<file path="config.mk">
export PLATFORM = ihp-sg13g2
export DESIGN_NAME = gamepad_pmod_multi_rx_flat
export DESIGN_NICKNAME = d
export VERILOG_FILES = /design/src/rtl/gamepad_pkg.sv /design/src/rtl/gamepad_pmod_multi_rx_if.sv /design/src/rtl/gamepad_pmod_multi_rx_pad_slot.sv /design/src/rtl/gamepad_pmod_multi_rx.sv /design/src/flat_wrapper.sv
export SDC_FILE = /design/constraint.sdc
export NUM_CORES = 1
export LEC_CHECK = 0
export CORE_UTILIZATION = 55
export CTS_BUF_LIST = sg13g2_buf_4 sg13g2_buf_8
export CTS_CLUSTER_DIAMETER = 80
export CTS_CLUSTER_SIZE = 5
export DETAILED_ROUTE_END_ITERATION = 12
export DONT_BUFFER_PORTS = 1
export PLACE_DENSITY_LB_ADDON = 0.25
export SYNTH_ARGS = -nofsm -noshare
export SYNTH_HDL_FRONTEND = slang
export SYNTH_HIERARCHICAL = 1
export SYNTH_SLANG_ARGS = --single-unit
</file>
<file path="constraint.sdc">
create_clock -name clk -period 2.7 [get_ports clk]
set_clock_uncertainty 0.2 [all_clocks]
set_input_delay 0.54 -clock clk [delete_from_list [all_inputs] [get_ports clk]]
set_output_delay 0.54 -clock clk [all_outputs]
set_load 0.05 [all_outputs]
</file>
<file path="src/rtl/gamepad_pkg.sv">
// Shared constants for the Gamepad Pmod receiver: slot width, button bit
// positions inside a 12-bit pad slot, D-pad mask and the "no pad" pattern.
package gamepad_pkg;

   localparam int BITS_PER_PAD = 12;

   // Bit positions inside one pad slot, MSB first on the wire.
   localparam int BTN_B     = 11;
   localparam int BTN_Y     = 10;
   localparam int BTN_SEL   = 9;
   localparam int BTN_START = 8;
   localparam int BTN_UP    = 7;
   localparam int BTN_DN    = 6;
   localparam int BTN_LT    = 5;
   localparam int BTN_RT    = 4;
   localparam int BTN_A     = 3;
   localparam int BTN_X     = 2;
   localparam int BTN_L     = 1;
   localparam int BTN_R     = 0;

   typedef logic [BITS_PER_PAD-1:0] pad_word_t;

   localparam pad_word_t DPAD_MASK  = pad_word_t'((1 << BTN_UP) | (1 << BTN_DN) |
                                                  (1 << BTN_LT) | (1 << BTN_RT));
   localparam pad_word_t PAD_ABSENT = 12'hFFF;

   // An unplugged controller reads all ones; report it as no buttons held.
   function automatic pad_word_t decode_slot(input pad_word_t raw);
      return (raw == PAD_ABSENT) ? '0 : raw;
   endfunction

endpackage

</file>
<file path="src/rtl/gamepad_pmod_multi_rx_if.sv">
// Pin and decoded-output bundle of the Gamepad Pmod receiver.
// master = pin driver / consumer side, slave = the receiver itself.
interface gamepad_pmod_multi_rx_if
   import gamepad_pkg::*;
#(
   parameter int NUM_PADS = 2
);

   logic                           pmod_data;
   logic                           pmod_clk;
   logic                           pmod_latch;
   logic [BITS_PER_PAD*NUM_PADS-1:0] buttons;
   logic [NUM_PADS-1:0]            present;
   logic [BITS_PER_PAD*NUM_PADS-1:0] pressed;
   logic [BITS_PER_PAD*NUM_PADS-1:0] released;
   logic                           frame_valid;
   logic                           frame_err;

   modport master (
      output pmod_data, pmod_clk, pmod_latch,
      input  buttons, present, pressed, released, frame_valid, frame_err
   );

   modport slave (
      input  pmod_data, pmod_clk, pmod_latch,
      output buttons, present, pressed, released, frame_valid, frame_err
   );

endinterface

</file>
<file path="src/rtl/gamepad_pmod_multi_rx_pad_slot.sv">
// One controller slot: decodes presence and held buttons from a committed
// frame slice and produces one-cycle press/release pulses.
// Optional D-pad auto-repeat when GAMEPAD_AUTOREPEAT_EN is defined.
module gamepad_pad_slot
   import gamepad_pkg::*;
#(
   parameter int REPEAT_DELAY  = 20,
   parameter int REPEAT_PERIOD = 5
) (
   input  logic      clk,
   input  logic      rst_n,
   input  logic      vld_p0,
   input  pad_word_t slot_p0,
   output pad_word_t buttons,
   output logic      present,
   output pad_word_t pressed,
   output pad_word_t released
);

   pad_word_t new_p0;
   logic      present_p0;
   pad_word_t rpt_mask_p0;

   assign new_p0     = decode_slot(slot_p0);
   assign present_p0 = (slot_p0 != PAD_ABSENT);

`ifdef GAMEPAD_AUTOREPEAT_EN
   localparam int RPT_W = $clog2(REPEAT_DELAY + 1);
   localparam logic [RPT_W-1:0] RPT_DELAY  = RPT_W'(REPEAT_DELAY);
   localparam logic [RPT_W-1:0] RPT_RELOAD = RPT_W'(REPEAT_DELAY - REPEAT_PERIOD);
   localparam logic [RPT_W-1:0] RPT_MAX    = '1;

   logic [RPT_W-1:0] rpt_cnt;
   logic [RPT_W-1:0] rpt_cnt_d;
   logic [RPT_W-1:0] rpt_inc;
   pad_word_t        dpad_new;
   pad_word_t        dpad_old;

   assign dpad_new = new_p0 & DPAD_MASK;
   assign dpad_old = buttons & DPAD_MASK;

   // Count committed frames with a steady, non-empty D-pad; fire and reload at the delay.
   always_comb begin
      rpt_cnt_d   = rpt_cnt;
      rpt_mask_p0 = '0;
      rpt_inc     = (rpt_cnt == RPT_MAX) ? rpt_cnt : rpt_cnt + RPT_W'(1);
      if (vld_p0) begin
         if ((dpad_new != '0) && (dpad_new == dpad_old)) begin
            if (rpt_inc == RPT_DELAY) begin
               rpt_mask_p0 = dpad_new;
               rpt_cnt_d   = RPT_RELOAD;
            end else begin
               rpt_cnt_d = rpt_inc;
            end
         end else begin
            rpt_cnt_d = '0;
         end
      end
   end

   // Repeat counter register.
   always_ff @(posedge clk) begin
      if (!rst_n) begin
         rpt_cnt <= '0;
      end else begin
         rpt_cnt <= rpt_cnt_d;
      end
   end
`else
   assign rpt_mask_p0 = '0;
`endif

   // Decoded state and edge pulses, updated only on committed frames.
   always_ff @(posedge clk) begin
      if (!rst_n) begin
         buttons  <= '0;
         present  <= 1'b0;
         pressed  <= '0;
         released <= '0;
      end else if (vld_p0) begin
         buttons  <= new_p0;
         present  <= present_p0;
         pressed  <= (new_p0 & ~buttons) | rpt_mask_p0;
         released <= buttons & ~new_p0;
      end else begin
         pressed  <= '0;
         released <= '0;
      end
   end

endmodule

</file>
<file path="src/rtl/gamepad_pmod_multi_rx.sv">
// Gamepad Pmod receiver for 1..4 controllers: pin synchronisers, frame
// shifter with bit counter, length-checked commit, per-pad decode slots.
// Define GAMEPAD_AUTOREPEAT_EN to enable D-pad auto-repeat on pressed.
module gamepad_pmod_multi_rx
   import gamepad_pkg::*;
#(
   parameter int NUM_PADS      = 2,
   parameter int SYNC_STAGES   = 2,
   parameter int REPEAT_DELAY  = 20,
   parameter int REPEAT_PERIOD = 5
) (
   input logic                   clk,
   input logic                   rst_n,
   gamepad_pmod_multi_rx_if.slave bus
);

   localparam int FRAME_BITS = BITS_PER_PAD * NUM_PADS;
   localparam int CNT_W      = $clog2(FRAME_BITS + 2);
   localparam logic [CNT_W-1:0] CNT_FULL = CNT_W'(FRAME_BITS);
   localparam logic [CNT_W-1:0] CNT_SAT  = CNT_W'(FRAME_BITS + 1);

   if ((NUM_PADS < 1) || (NUM_PADS > 4)) begin : g_bad_pads
      $error("NUM_PADS must be 1..4");
   end
   if (SYNC_STAGES < 2) begin : g_bad_sync
      $error("SYNC_STAGES must be at least 2");
   end
   if ((REPEAT_PERIOD < 1) || (REPEAT_PERIOD > REPEAT_DELAY)) begin : g_bad_repeat
      $error("REPEAT_PERIOD must be 1..REPEAT_DELAY");
   end

   logic [SYNC_STAGES-1:0] data_sync;
   logic [SYNC_STAGES-1:0] clk_sync;
   logic [SYNC_STAGES-1:0] latch_sync;
   logic                   clk_prev;
   logic                   latch_prev;
   logic                   data_s;
   logic                   clk_rise;
   logic                   latch_rise;

   logic [FRAME_BITS-1:0]  shift;
   logic [CNT_W-1:0]       bit_cnt;
   logic [FRAME_BITS-1:0]  frame_p0;
   logic                   vld_p0;
   logic                   err_p0;

   logic [FRAME_BITS-1:0]  buttons_p1;
   logic [NUM_PADS-1:0]    present_p1;
   logic [FRAME_BITS-1:0]  pressed_p1;
   logic [FRAME_BITS-1:0]  released_p1;
   logic                   vld_p1;
   logic                   err_p1;

   // Pin synchronisers plus one extra copy of clk/latch for rise detection.
   always_ff @(posedge clk) begin
      if (!rst_n) begin
         data_sync  <= '0;
         clk_sync   <= '0;
         latch_sync <= '0;
         clk_prev   <= 1'b0;
         latch_prev <= 1'b0;
      end else begin
         data_sync  <= {data_sync[SYNC_STAGES-2:0], bus.pmod_data};
         clk_sync   <= {clk_sync[SYNC_STAGES-2:0], bus.pmod_clk};
         latch_sync <= {latch_sync[SYNC_STAGES-2:0], bus.pmod_latch};
         clk_prev   <= clk_sync[SYNC_STAGES-1];
         latch_prev <= latch_sync[SYNC_STAGES-1];
      end
   end

   assign data_s     = data_sync[SYNC_STAGES-1];
   assign clk_rise   = clk_sync[SYNC_STAGES-1] & ~clk_prev;
   assign latch_rise = latch_sync[SYNC_STAGES-1] & ~latch_prev;

   // ---- stage p0: shift bits, count them, commit or reject on latch ----
   // Latch has priority: a pmod_clk rise in the same cycle is dropped.
   always_ff @(posedge clk) begin
      if (!rst_n) begin
         shift    <= '1;
         bit_cnt  <= '0;
         frame_p0 <= '1;
         vld_p0   <= 1'b0;
         err_p0   <= 1'b0;
      end else begin
         vld_p0 <= 1'b0;
         err_p0 <= 1'b0;
         if (latch_rise) begin
            if (bit_cnt == CNT_FULL) begin
               frame_p0 <= shift;
               vld_p0   <= 1'b1;
            end else begin
               err_p0   <= 1'b1;
            end
            bit_cnt <= '0;
         end else if (clk_rise) begin
            shift <= {shift[FRAME_BITS-2:0], data_s};
            if (bit_cnt != CNT_SAT) begin
               bit_cnt <= bit_cnt + CNT_W'(1);
            end
         end
      end
   end

   // ---- stage p1: per-pad decode and edge pulses ----
   for (genvar p = 0; p < NUM_PADS; p++) begin : g_slot
      gamepad_pad_slot #(
         .REPEAT_DELAY  (REPEAT_DELAY),
         .REPEAT_PERIOD (REPEAT_PERIOD)
      ) u_slot (
         .clk      (clk),
         .rst_n    (rst_n),
         .vld_p0   (vld_p0),
         .slot_p0  (frame_p0[BITS_PER_PAD*p +: BITS_PER_PAD]),
         .buttons  (buttons_p1[BITS_PER_PAD*p +: BITS_PER_PAD]),
         .present  (present_p1[p]),
         .pressed  (pressed_p1[BITS_PER_PAD*p +: BITS_PER_PAD]),
         .released (released_p1[BITS_PER_PAD*p +: BITS_PER_PAD])
      );
   end

   // Frame status pulses aligned with the decoded outputs.
   always_ff @(posedge clk) begin
      if (!rst_n) begin
         vld_p1 <= 1'b0;
         err_p1 <= 1'b0;
      end else begin
         vld_p1 <= vld_p0;
         err_p1 <= err_p0;
      end
   end

   assign bus.buttons     = buttons_p1;
   assign bus.present     = present_p1;
   assign bus.pressed     = pressed_p1;
   assign bus.released    = released_p1;
   assign bus.frame_valid = vld_p1;
   assign bus.frame_err   = err_p1;

endmodule

</file>
<file path="src/flat_wrapper.sv">
// flat-port wrapper written by rule: the top's interface ports become plain ports
module gamepad_pmod_multi_rx_flat import gamepad_pkg::*;
#(
   parameter int NUM_PADS      = 2,
   parameter int SYNC_STAGES   = 2,
   parameter int REPEAT_DELAY  = 20,
   parameter int REPEAT_PERIOD = 5
)
  (clk, rst_n, bus_pmod_data, bus_pmod_clk, bus_pmod_latch, bus_buttons, bus_present, bus_pressed, bus_released, bus_frame_valid, bus_frame_err);
  gamepad_pmod_multi_rx_if #(.NUM_PADS(NUM_PADS)) bus_i ();
  input logic clk;
  input logic rst_n;
  input wire logic [$bits(bus_i.pmod_data)-1:0] bus_pmod_data;
  input wire logic [$bits(bus_i.pmod_clk)-1:0] bus_pmod_clk;
  input wire logic [$bits(bus_i.pmod_latch)-1:0] bus_pmod_latch;
  output wire logic [$bits(bus_i.buttons)-1:0] bus_buttons;
  output wire logic [$bits(bus_i.present)-1:0] bus_present;
  output wire logic [$bits(bus_i.pressed)-1:0] bus_pressed;
  output wire logic [$bits(bus_i.released)-1:0] bus_released;
  output wire logic [$bits(bus_i.frame_valid)-1:0] bus_frame_valid;
  output wire logic [$bits(bus_i.frame_err)-1:0] bus_frame_err;
  assign bus_i.pmod_data = bus_pmod_data;
  assign bus_i.pmod_clk = bus_pmod_clk;
  assign bus_i.pmod_latch = bus_pmod_latch;
  assign bus_buttons = bus_i.buttons;
  assign bus_present = bus_i.present;
  assign bus_pressed = bus_i.pressed;
  assign bus_released = bus_i.released;
  assign bus_frame_valid = bus_i.frame_valid;
  assign bus_frame_err = bus_i.frame_err;
  gamepad_pmod_multi_rx #(.NUM_PADS(NUM_PADS), .SYNC_STAGES(SYNC_STAGES), .REPEAT_DELAY(REPEAT_DELAY), .REPEAT_PERIOD(REPEAT_PERIOD)) u_core (.clk(clk), .rst_n(rst_n), .bus(bus_i));
endmodule
</file>
== Word level (Yosys, flattened, before mapping) ==
Cells that the tools add are included.

* Latch bits: 0
* Output and inout port bits: 76
* Memory bits (read-only): 0
* Memories: 0
* Input bits: 5
* Word-level logic and storage cells: 51
* Memory bits (writable): 0
* Register bits after elaboration: 139

* Eq/ne operators: 6
* Shifts and indexed selects: 0
* Multipliers: 0
* Divide/modulo/power cells: 0
* Mux-type cells: 4
* Bitwise gates (word level): 14
* Add/subtract/negate cells: 1
* Magnitude comparators: 0
* Reduce and logical (&&, ||, !) cells: 6

{| class="wikitable"
|+ Operator list
! operator !! number
|-
| 12-bit AND || 4
|-
| 12-bit inverter || 4
|-
| 12-bit == test, second input constant || 2
|-
| 12-bit two-way mux || 2
|-
| 12-bit != test, second input constant || 2
|-
| 2-bit AND reduction || 5
|-
| 5-bit by 1-bit adder with 5-bit output, second input constant || 1
|-
| 5-bit == test, second input constant || 1
|-
| 5-bit != test, second input constant || 1
|-
| 1-bit inverter || 4
|-
| 1-bit AND || 2
|-
| 1-bit two-way mux || 2
|-
| 2-bit OR reduction || 1
|}

== Longest topological paths before layout ==
Gate-level depths: netlist of run 1.

* Depth in word-level cells: 4
* Gate-level depth with buffers: 5
* Gate-level depth less buffers: 3

== By module ==
Netlist of run 1, hierarchy kept.

{| class="wikitable"
|+ By module, submodules not included
! module !! seq. area each (um^2) !! area each (um^2) !! cells an instance !! instances
|-
| gamepad_pad_slot || 1812.6 || 2774.2 || 140 || 2
|-
| gamepad_pmod_multi_rx || 3184.3 || 5352.5 || 279 || 1
|}

== Least setup slack after synthesis of run 1 ==
Ideal clock, no wire load.

* Path type: input-to-reg
* From: input port rst_n
* To: register u_core.frame_p0[12]
* Cell stages on the path: 5
* Buffers on the path: 3
* Arrival time: 1.128 ns
* Required time: 2.378 ns
* Library setup time: 0.122 ns
* Path slack: 1.250 ns
* Cell sequence: buf_1 > buf_1 > buf_1 > nand2b_1 > mux2_1

{| class="wikitable"
|+ RTL lines
! what !! line !! text
|-
| start, declared || flat_wrapper.sv:12 || <nowiki>input logic rst_n;</nowiki>
|-
| end signal, assigned || gamepad_pmod_multi_rx.sv:89 || <nowiki>frame_p0 <= shift;</nowiki>
|-
| end, declared || gamepad_pmod_multi_rx.sv:43 || <nowiki>logic [FRAME_BITS-1:0] frame_p0;</nowiki>
|}

== Final worst setup path of run 1 ==
* From: register u_core.latch_sync[1]
* To: register u_core.frame_p0[4]

* Longest elaborated chain between the ends: 2

{| class="wikitable"
|+ Ends and longest elaborated chain
! what !! line !! text
|-
| start, declared || gamepad_pmod_multi_rx.sv:34 || <nowiki>logic [SYNC_STAGES-1:0] latch_sync;</nowiki>
|-
| start signal, assigned || gamepad_pmod_multi_rx.sv:65 || <nowiki>latch_sync <= {latch_sync[SYNC_STAGES-2:0], bus.pmod_latch};</nowiki>
|-
| 1-bit AND || gamepad_pmod_multi_rx.sv:73 || <nowiki>assign latch_rise = latch_sync[SYNC_STAGES-1] & ~latch_prev;</nowiki>
|-
| 2-bit AND reduction (no source line) || n/a ||
|}

Every way passes these cells.
A chain may end at the register's enable or synchronous reset.

==> impl_metrics.ini, run 1 <==
[worst_setup_path]
worstSetupEndpointType = register
critPathMaxFanout = 8
reg2reg_slack_ns = 0.92
path_class = register to register
worstReg2RegEnd = u_core/frame_p0[4]$_SDFFE_PN1P_
critPathLaunch = u_core/latch_sync[1]$_SDFF_PN0_
reg2regPathDepth = 5
required_ns = 2.68
crit_cells = 5
max_stage_delay_ns = 0.42
cp_common_cell = buf_1
start_kind = register
crit_end = u_core/frame_p0[4]$_SDFFE_PN1P_
reg2reg_from = u_core/latch_sync[1]$_SDFF_PN0_
cp.arrival_ns = 1.76
crit_buf_inv = 2
crit_chain = nand2b_1 > nor4_2 > buf_1 > buf_1 > mux2_1
crit_slowest_cell = nor4_2
cpLargestDelayFamily = simple AND/OR/NAND/NOR gates

[floorplan]
fp.dieW_um = 176
die_area_um2 = 30900
rows = 36
dieHeight_um = 176
coreArea_um2 = 19100
io_pins = 81
start_util_pct = 57.2
nWellTaps = 0

[grt]
grt_usage_pct = 7.64
grt_busiest_layer = Metal2
grt_pass1_wl_um = 27500
metal3_usage_pct = 11.7
first_global_vias = 4231
use_metal4_pct = 0.0584
overflow = 0
grt_antenna_before_repair = 0
grt_max_degree = 93
use_metal2_pct = 19.6

[finish]
final_layout_size_suffix_gt1_share_pct = 10.2
n_antenna_cell = 0
fillers = 877
nets = 744
area_growth_pct = 18.4
fin_area_um2 = 12900

[route]
antenna_left = 0
wl_per_cell_um = 22.6
dr.pass1.iters = 4
vias_per_cell = 5.54
routed_wl_um = 16900
drc = 0
dr.first_iter.drc_count = 247
num_vias = 4146

[clocking]
cts_made_buffers = 49
postCtsSetupBuffers = 0
numClockSinks = 139
tritoncts = done
clockBufferDepth = 3
htreeDepth = 5
clock_latency_ns = 0.30
clkSlewWorstSetupHoldPaths_ns = 0.02
cts-root-buf = buf_8
cts_resized = 0
ctsHoldBuffers = 0

[synth]
syn_area_um2 = 10900
synthTopCellsByArea = dfrbpq_1 62%, nand2_1 5.1%, o21ai_1 4.6%, nand2b_1 4.2%, nand3_1 4.1%
synth_flop_cell = dfrbpq_1
seq_area_frac_synth_pct = 62.5
postSynthCellCount = 559
synth_top_area_share_pct = 62.5
ys_seq_elements = 139
synth_top_area_cell = dfrbpq_1
synthTopCellsByCount = 139 x dfrbpq_1, 76 x nand2_1, 55 x o21ai_1
syn-mean-instance-area_um2 = 19.5
synth.distinct_cells = 25
synth_warnings = 6
synth.most_common_cell = dfrbpq_1

[sta]
finalHoldViolations = 0
rsz0062_at_grt = false
fin_hold_ws_ns = 0.0601
max_slew_margin_pct = 83.2
setup_tns_ns = 0
tightest_slew_ns = 0.421
worst_slack_ns = 0.915
fin_crit_sh_pct = 66.1
drv_fanout = 1
min_period_ns = 1.78
maxClockFrequency_mhz = 560
drv_slew = 0
finalSetupViolations = 0

[placed_design]
place_hpwl_um = 12000
place_area_um2 = 11700
pre_cts_ws_ns = 0.895
gp_congestion = 0.459
numPortBuffers = 0

[power]
finalPower_mw = 4.80
p_leak_nw = 467
power_density_nw_per_um2 = 372
vdd_ir_drop_max_mv = 9.76

[hold_path]
hp-class = register to register

[run_status]
status = finished with violations
violations = fanout limit

[flow_run]
maxCapViolCount = 0
==> worst min-delay path by stage <==
stage	endpoint	depth (start not counted)	start
after global routing	u_core/data_sync[1]$_SDFF_PN0_	1	u_core/data_sync[0]$_SDFF_PN0_
after detailed placement	u_core/data_sync[1]$_SDFF_PN0_	1	u_core/data_sync[0]$_SDFF_PN0_
final	u_core/data_sync[1]$_SDFF_PN0_	1	u_core/data_sync[0]$_SDFF_PN0_
after floorplan	u_core/bus.frame_err$_SDFF_PN0_	1	u_core/err_p0$_SDFF_PN0_
after CTS	u_core/data_sync[1]$_SDFF_PN0_	1	u_core/data_sync[0]$_SDFF_PN0_
after global placement	u_core/latch_sync[1]$_SDFF_PN0_	1	u_core/latch_sync[0]$_SDFF_PN0_
==> through the flow <==
stage               instances  util (%)
CTS                       748      67.7
global route              748      67.7
floorplan                 695         -
finish                    748      67.7
global placement          688      61.3
detailed placement        688      61.3
==> flip-flops by register name, indices dropped and copies added (netlist names), 2 cells and up <==
register and count:
u_core/shift 24, u_core/frame_p0 24, u_core/g_slot.u_slot/present 2, u_core/g_slot.u_slot/released 24, u_core/latch_sync 2, u_core/g_slot.u_slot/pressed 24
u_core/data_sync 2, u_core/clk_sync 2, u_core/bit_cnt 5, u_core/g_slot.u_slot/buttons 24
==> placed cells by master (no fill, tap or decap), drive strengths merged, types with 2 or more instances in the layout <==
cell	synthesis	final
tiehi	3	139
nand2	76	76
or3	5	5
inv	25	36
nor3	4	4
and4	24	24
and2	13	13
nor2b	4	4
a21oi	30	30
nand2b	50	50
dfrbpq	139	139
nor2	3	3
o21ai	55	55
mux2	24	24
buf	43	85
nand4	8	8
nand3	49	49
nor4	2	2
==> area by class of cell <==
| class | count | area [um2] | share of cell area, % |
|---|---|---|---|
| sequential | 139 | 6810 | 52.7 |
| multi-input combinational | 349 | 3480 | 27.0 |
| clock buffer | 49 | 1160 | 8.95 |
| tie | 139 | 1010 | 7.81 |
| timing repair buffer | 36 | 261 | 2.02 |
| inverter | 25 | 136 | 1.05 |
| clock inverter | 11 | 59.9 | 0.464 |
==> power by group <==
group,total [mW],switching (mW),internal (mW)
clock,2.00,0.663,1.34
sequential,2.73,0.0107,2.72
combinational,0.0681,0.0474,0.0206
total,4.80,0.721,4.08
==> layer usage <==
metal   wire (um)  part of all wire, %
Metal3       7380                   44
Metal4        206                  1.2
Metal5          0                    0
Metal2       9350                   55
==> cell families after synthesis <==
logic type	Yosys count	synth area share, %
other	3	0.200
and+or+nand+nor	240	20.9
DFF	139	62.5
buffers and inverters	68	5.41
muxes	24	3.99
AOI/OAI and AO/OA	85	7.07
Note: power is estimated with default switching activity, not from simulation.
==> run 2: changes to the inputs <==
--- a/config.mk
+++ b/config.mk
@@ -5,6 +5,7 @@
 export SDC_FILE = /design/constraint.sdc
 export NUM_CORES = 1
 export LEC_CHECK = 0
+export ABC_AREA = 1
 export CORE_UTILIZATION = 55
 export CTS_BUF_LIST = sg13g2_buf_4 sg13g2_buf_8
 export CTS_CLUSTER_DIAMETER = 80
==> constraint.sdc (replaced) <==
create_clock -name clk -period 1.7 [get_ports clk]
set_clock_uncertainty 0.2 [all_clocks]
set_input_delay 0.34 -clock clk [delete_from_list [all_inputs] [get_ports clk]]
set_output_delay 0.34 -clock clk [all_outputs]
set_load 0.05 [all_outputs]
==> run 2 against run 1 <==
Against the previous run:
- the flow still finishes with violations (fanout limit)
- critical path depth grew 3
- area after synthesis fell by 0.98%
- global-route usage shrank 0.19 points
- setup slack lost 0.70 ns
- die area fell by 0.78%
- first-iteration DRC count is 25% lower
- sequential share of layout area about the same
- sequential power grew 59%
- clock power up 58%
- cell count up 6.0%
- via count decreased by 4.7%
- fmax increased by 20%
==> impl_metrics.ini, run 2 <==
[floorplan]
die_area_um2 = 30700
rows = 36
nWellTaps = 0
dieHeight_um = 175
io_pins = 81
coreArea_um2 = 19000
start_util_pct = 56.8
fp.dieW_um = 175

[synth]
synthTopCellsByCount = 139 x dfrbpq_1, 113 x nand2_1, 64 x inv_1
synthTopCellsByArea = dfrbpq_1 63%, nand2_1 7.6%, a21oi_1 4.6%, nand2_2 4.2%, inv_1 3.2%
ys_seq_elements = 139
synth_xor_area_share_pct = 0.269
synth_comb_area_leader = simple AND/OR/NAND/NOR gates
seq_area_frac_synth_pct = 63.1
syn-mean-instance-area_um2 = 18.7
synth_top_area_cell = dfrbpq_1
synth_top_area_share_pct = 63.1
synth-simple-area-share_pct = 18.7
synthMuxAreaShare_pct = 0
syn_area_um2 = 10800
synth.most_common_cell = dfrbpq_1
synth.distinct_cells = 25
postSynthCellCount = 578
synth_flop_cell = dfrbpq_1
synth_compound_area_share_pct = 9.50
synth_warnings = 6

[sta]
drv_slew = 0
max_slew_margin_pct = 87.4
setup_tns_ns = 0
drv_fanout = 1
maxClockFrequency_mhz = 673
finalHoldViolations = 0
tightest_slew_ns = 0.315
fin_crit_sh_pct = 87.4
fin_hold_ws_ns = 0.0311
rsz0062_at_grt = false
finalSetupViolations = 0
min_period_ns = 1.49

[grt]
grt_antenna_before_repair = 0
overflow = 0
grt_usage_pct = 7.45
grt_pass1_wl_um = 26200
first_global_vias = 4102
grt_max_degree = 17

[clocking]
tritoncts = done
clockBufferDepth = 3
ctsHoldBuffers = 5
cts_resized = 0
clkSlewWorstSetupHoldPaths_ns = 0.03
numClockSinks = 139
postCtsSetupBuffers = 0
cts_made_buffers = 49
htreeDepth = 5
cts-root-buf = buf_8
clock_latency_ns = 0.30

[finish]
final_cell_mix = 139 x dfrbpq_1, 139 x tiehi, 113 x nand2_1, 75 x inv_1, 55 x a21oi_1
fillers = 856
fin_cells = 793
area_growth_pct = 19.5
n_antenna_cell = 0
nets = 789
final_layout_size_suffix_gt1_share_pct = 16.1

[run_status]
status = finished with violations
violations = fanout limit

[worst_setup_path]
reg2regPathDepth = 8
reg2reg_slack_ns = 0.21
critPathMaxFanout = 8
required_ns = 1.68
crit_end = u_core/frame_p0[15]$_SDFFE_PN1P_
path_class = register to register
worstSetupEndpointType = register
start_kind = register
reg2reg_from = u_core/bit_cnt[3]$_SDFFE_PP0P_
worstReg2RegEnd = u_core/frame_p0[15]$_SDFFE_PN1P_
cp.arrival_ns = 1.47
critPathLaunch = u_core/bit_cnt[3]$_SDFFE_PP0P_

[placed_design]
place_hpwl_um = 11800
numPortBuffers = 0
gp_congestion = 0.472
placed_cells = 726

[power]
p_leak_nw = 473
seq_power_share_pct = 56.9
vdd_ir_drop_max_mv = 9.34
clkPwrFrac_pct = 41.4
power_density_nw_per_um2 = 592
switching_power_mw = 1.15
switching_share_pct = 15.1
p_int_mw = 6.48
combPwrFrac_pct = 1.7

[flow_run]
maxCapViolCount = 0

[route]
drc = 0
dr.first_iter.drc_count = 185
wl_per_cell_um = 20.5
routed_wl_um = 16200
vias_per_cell = 4.98
antenna_left = 0
dr.pass1.iters = 4
num_vias = 3952

[hold_path]
hp-class = primary input to register
run 2: changes by cell type after synthesis, sizes merged, moves of 22 or more:
| cell | delta |
|---|---|
| nand3 | -22 |
| o21ai | -29 |
| and4 | -24 |
| nand2 | +79 |
| nand2b | -50 |
| inv | +44 |
| mux2 | -24 |
| a21oi | +45 |
| nor2b | +27 |
run 2: cells by family (layout without fill, tap and decap cells):
| family | after synthesis | in the layout |
|---|---|---|
| other | 3 | 139 |
| buffers and inverters | 96 | 175 |
| XOR/XNOR | 2 | 2 |
| flip-flops | 139 | 139 |
| AND/OR/NAND/NOR | 237 | 237 |
| AO/OA/AOI/OAI | 101 | 101 |
run 2: critical path, stage by stage (launching register included):
cell and delay (ns):
dfrbpq_1 0.23, inv_4 0.05, nor3_2 0.11, nand2_2 0.08, nor2_2 0.22, buf_1 0.20, buf_4 0.17, a21oi_2 0.07
nand2_2 0.04
run 2: layer usage:
layer	wire length, um	track usage (%)	part of all wire (%)	vias to the layer above
Metal5	0	0	0	-
Metal1	-	-	-	2212
Metal2	9050	18.9	56	1704
Metal4	84	0	0.52	0
Metal3	7120	11.7	44	36
run 2: power by group through the flow:
stage | sequential [mW] | clock (mW) | combinational, mW
after floorplan | 4.37 | 0 | 0.0976
after global placement | 4.37 | 0 | 0.108
after detailed placement | 4.37 | 0 | 0.112
after CTS | 4.34 | 3.20 | 0.122
after global routing | 4.34 | 3.37 | 0.150
final | 4.34 | 3.16 | 0.129
run 2: layout make-up:
type	count	area, um2	area share [%]
clock buffer	49	1160	8.96
clock inverter	11	59.9	0.464
inverter	69	403	3.12
multi-input combinational	340	3070	23.8
sequential	139	6810	52.8
tie	139	1010	7.82
timing repair buffer	46	392	3.04
run 2: metrics by stage:
| step | setup slack, ns | instance area [um2] | total power [mW] | util (%) |
|---|---|---|---|---|
| finish | 0.214 | 12900 | 7.64 | 67.9 |
| global route | 0.116 | 12900 | 7.87 | 67.9 |
| CTS | 0.201 | 12900 | 7.66 | 67.8 |
| detailed placement | 0.208 | 11600 | 4.49 | 61.0 |
| global placement | 0.258 | 11600 | 4.48 | 61.0 |
| floorplan | 0.532 | 11800 | 4.47 | - |
run 2: worst min-delay path by stage:
stage / slack, ns / from / depth (start not counted) / endpoint
after floorplan: 0.04 / u_core/err_p0$_SDFF_PN0_ / 2 / u_core/bus.frame_err$_SDFF_PN0_
after global placement: 0.05 / u_core/data_sync[0]$_SDFF_PN0_ / 2 / u_core/data_sync[1]$_SDFF_PN0_
after detailed placement: 0.04 / u_core/latch_sync[0]$_SDFF_PN0_ / 2 / u_core/latch_sync[1]$_SDFF_PN0_
after CTS: 0.03 / rst_n / 3 / u_core/shift[12]$_SDFFE_PN1P_
after global routing: 0.05 / rst_n / 3 / u_core/shift[12]$_SDFFE_PN1P_
final: 0.03 / rst_n / 3 / u_core/shift[12]$_SDFFE_PN1P_
==> run 3: changes to the inputs <==
--- a/config.mk
+++ b/config.mk
@@ -6,13 +6,13 @@
 export NUM_CORES = 1
 export LEC_CHECK = 0
 export ABC_AREA = 1
-export CORE_UTILIZATION = 55
+export CORE_UTILIZATION = 25
 export CTS_BUF_LIST = sg13g2_buf_4 sg13g2_buf_8
 export CTS_CLUSTER_DIAMETER = 80
 export CTS_CLUSTER_SIZE = 5
 export DETAILED_ROUTE_END_ITERATION = 12
 export DONT_BUFFER_PORTS = 1
-export PLACE_DENSITY_LB_ADDON = 0.25
+export PLACE_DENSITY = 0.4
 export SYNTH_ARGS = -nofsm -noshare
 export SYNTH_HDL_FRONTEND = slang
 export SYNTH_HIERARCHICAL = 1
==> run 3 against run 2 <==
Against the previous run:
- the flow still finishes with violations (fanout limit)
- combinational power grew 4%
- worst hold slack better by 0.022 ns
- utilization decreased by 37 points
- critical path depth stayed put
- first-iteration DRC count is 16% lower
- flip-flop and latch count unchanged
- sequential share of layout area shrank 0.38 points
- count of clock-buffer cells in the layout unchanged
- largest power group unchanged
- final area rose by 0.73%
- total power increased by 0.38%
- die area rose by 92%
- global-route usage down 3.2 points
==> impl_metrics.ini, run 3 (synthesis results as in run 2) <==
[run_status]
status = finished with violations
violations = fanout limit

[placed_design]
gp_congestion = 0.448
place_hpwl_um = 13200
numPortBuffers = 0

[power]
p_leak_nw = 1890
power_density_nw_per_um2 = 590
vdd_ir_drop_max_mv = 6.56

[hold_path]
hp-class = register to register

[finish]
final_cell_mix = 139 x dfrbpq_1, 139 x tiehi, 113 x nand2_1, 75 x inv_1, 55 x a21oi_1
n_antenna_cell = 0
fillers = 2818
final_layout_size_suffix_gt1_share_pct = 16.2
nets = 797
area_growth_pct = 20.4

[clocking]
tritoncts = done
clock_latency_ns = 0.31
postCtsSetupBuffers = 0
htreeDepth = 5
cts-root-buf = buf_8
clockBufferDepth = 3
numClockSinks = 139
cts_made_buffers = 49
clkSlewWorstSetupHoldPaths_ns = 0.03

[floorplan]
die_area_um2 = 58900
nWellTaps = 0
start_util_pct = 25.5
coreArea_um2 = 42300
fp.dieW_um = 243
rows = 54
dieHeight_um = 243
io_pins = 81

[sta]
maxClockFrequency_mhz = 712
tightest_slew_ns = 0.315
rsz0062_at_grt = false
finalSetupViolations = 0
fin_hold_ws_ns = 0.0528
drv_slew = 0
max_slew_margin_pct = 87.4
drv_fanout = 1
setup_tns_ns = 0
fin_crit_sh_pct = 82.6
finalHoldViolations = 0
min_period_ns = 1.40

[route]
wl_per_cell_um = 22.5
vias_per_cell = 4.89
routed_wl_um = 18000
antenna_left = 0
wl_metal3_um = 8580
metal4_length_um = 30
dr.first_iter.drc_count = 156
drt-metal2-wl_um = 9380
drc = 0
dr.pass1.iters = 4
num_vias = 3917

[grt]
first_global_vias = 4278
grt_antenna_before_repair = 0
grt_usage_pct = 4.20
grt_max_degree = 17
overflow = 0
grt_pass1_wl_um = 28200

[worst_setup_path]
crit_end = u_core/frame_p0[6]$_SDFFE_PN1P_
cp_common_cell = nand2_2
cp.arrival_ns = 1.39
worstSetupEndpointType = register
worstReg2RegEnd = u_core/frame_p0[6]$_SDFFE_PN1P_
crit_slowest_cell = dfrbpq_1
critPathLaunch = u_core/bit_cnt[4]$_SDFFE_PP0P_
start_kind = register
crit_chain = inv_4 > nor3_2 > nand2_2 > nor2_2 > buf_2 > buf_1 > a21oi_2 > nand2_2
critPathMaxFanout = 8
crit_buf_inv = 3
reg2regPathDepth = 8
cpLargestDelayFamily = buffers and inverters
max_stage_delay_ns = 0.21
crit_cells = 8
path_class = register to register
reg2reg_from = u_core/bit_cnt[4]$_SDFFE_PP0P_
reg2reg_slack_ns = 0.30
required_ns = 1.69

[flow_run]
maxCapViolCount = 0
run 3: cell count changes in the layout (fill, tap and decap cells not counted), sizes merged:
cell / change
dlygate4sd3: +3
buf: +5
run 3: final cells by class:
| cell class | count | area [um2] | share of cell area, % |
|---|---|---|---|
| sequential | 139 | 6810 | 52.4 |
| inverter | 69 | 403 | 3.10 |
| tie | 139 | 1010 | 7.76 |
| multi-input combinational | 340 | 3070 | 23.6 |
| timing repair buffer | 54 | 486 | 3.74 |
| clock inverter | 11 | 59.9 | 0.461 |
| clock buffer | 49 | 1160 | 8.89 |
run 3: what timing repair did:
item | 4_1_cts | 5_1_grt
hold endpoints to repair | 12 | 0
hold buffers | 8 | 0
gates resized for setup | 0 | 0
endpoints found under the setup margin | 0 | 0
run 3: worst min path at each step:
| stage | from | end | slack (ns) | cells past startpoint |
|---|---|---|---|---|
| 2_1_floorplan | u_core/err_p0$_SDFF_PN0_ | u_core/bus.frame_err$_SDFF_PN0_ | 0.04 | 2 |
| 4_1_cts | u_core/clk_sync[0]$_SDFF_PN0_ | u_core/clk_sync[1]$_SDFF_PN0_ | 0.06 | 2 |
| 3_5_place_dp | u_core/clk_sync[0]$_SDFF_PN0_ | u_core/clk_sync[1]$_SDFF_PN0_ | 0.05 | 2 |
| 5_1_grt | rst_n | u_core/g_slot[0].u_slot/released[9]$_SDFF_PN0_ | 0.04 | 4 |
| 6_report | u_core/clk_sync[0]$_SDFF_PN0_ | u_core/clk_sync[1]$_SDFF_PN0_ | 0.05 | 2 |
| 3_3_place_gp | u_core/clk_sync[0]$_SDFF_PN0_ | u_core/clk_sync[1]$_SDFF_PN0_ | 0.04 | 2 |
run 3: layer usage:
metal / track usage [%] / part of all wire, % / vias to the layer above
Metal1: - / - / 2224
Metal2: 9.73 / 52 / 1688
Metal3: 7.29 / 48 / 5
Metal4: 0 / 0.17 / 0
Metal5: 0 / 0 / -
run 3: power breakdown:
part,switching [mW],internal [mW]
Sequential,0.0183,4.32
Clock,1.06,2.12
Combinational,0.0939,0.0396
Total,1.18,6.49
run 3: through the flow:
step                power [mW]  setup slack, ns  utilization, %  cell area, um2  cells
finish                    7.66            0.295            30.7           13000    801
detailed placement        4.49            0.291            27.5           11600    732
floorplan                 4.47            0.532               -           11800    714
global placement          4.49            0.322            27.5           11600    732
CTS                       7.74            0.281            30.7           13000    800
global route              7.93            0.130            30.7           13000    801
run 3: worst register-to-register path, stage by stage (launching register included):
cell and delay (ns):
dfrbpq_1 0.21, inv_4 0.04, nor3_2 0.13, nand2_2 0.08, nor2_2 0.14, buf_2 0.17
buf_1 0.18, a21oi_2 0.09, nand2_2 0.04
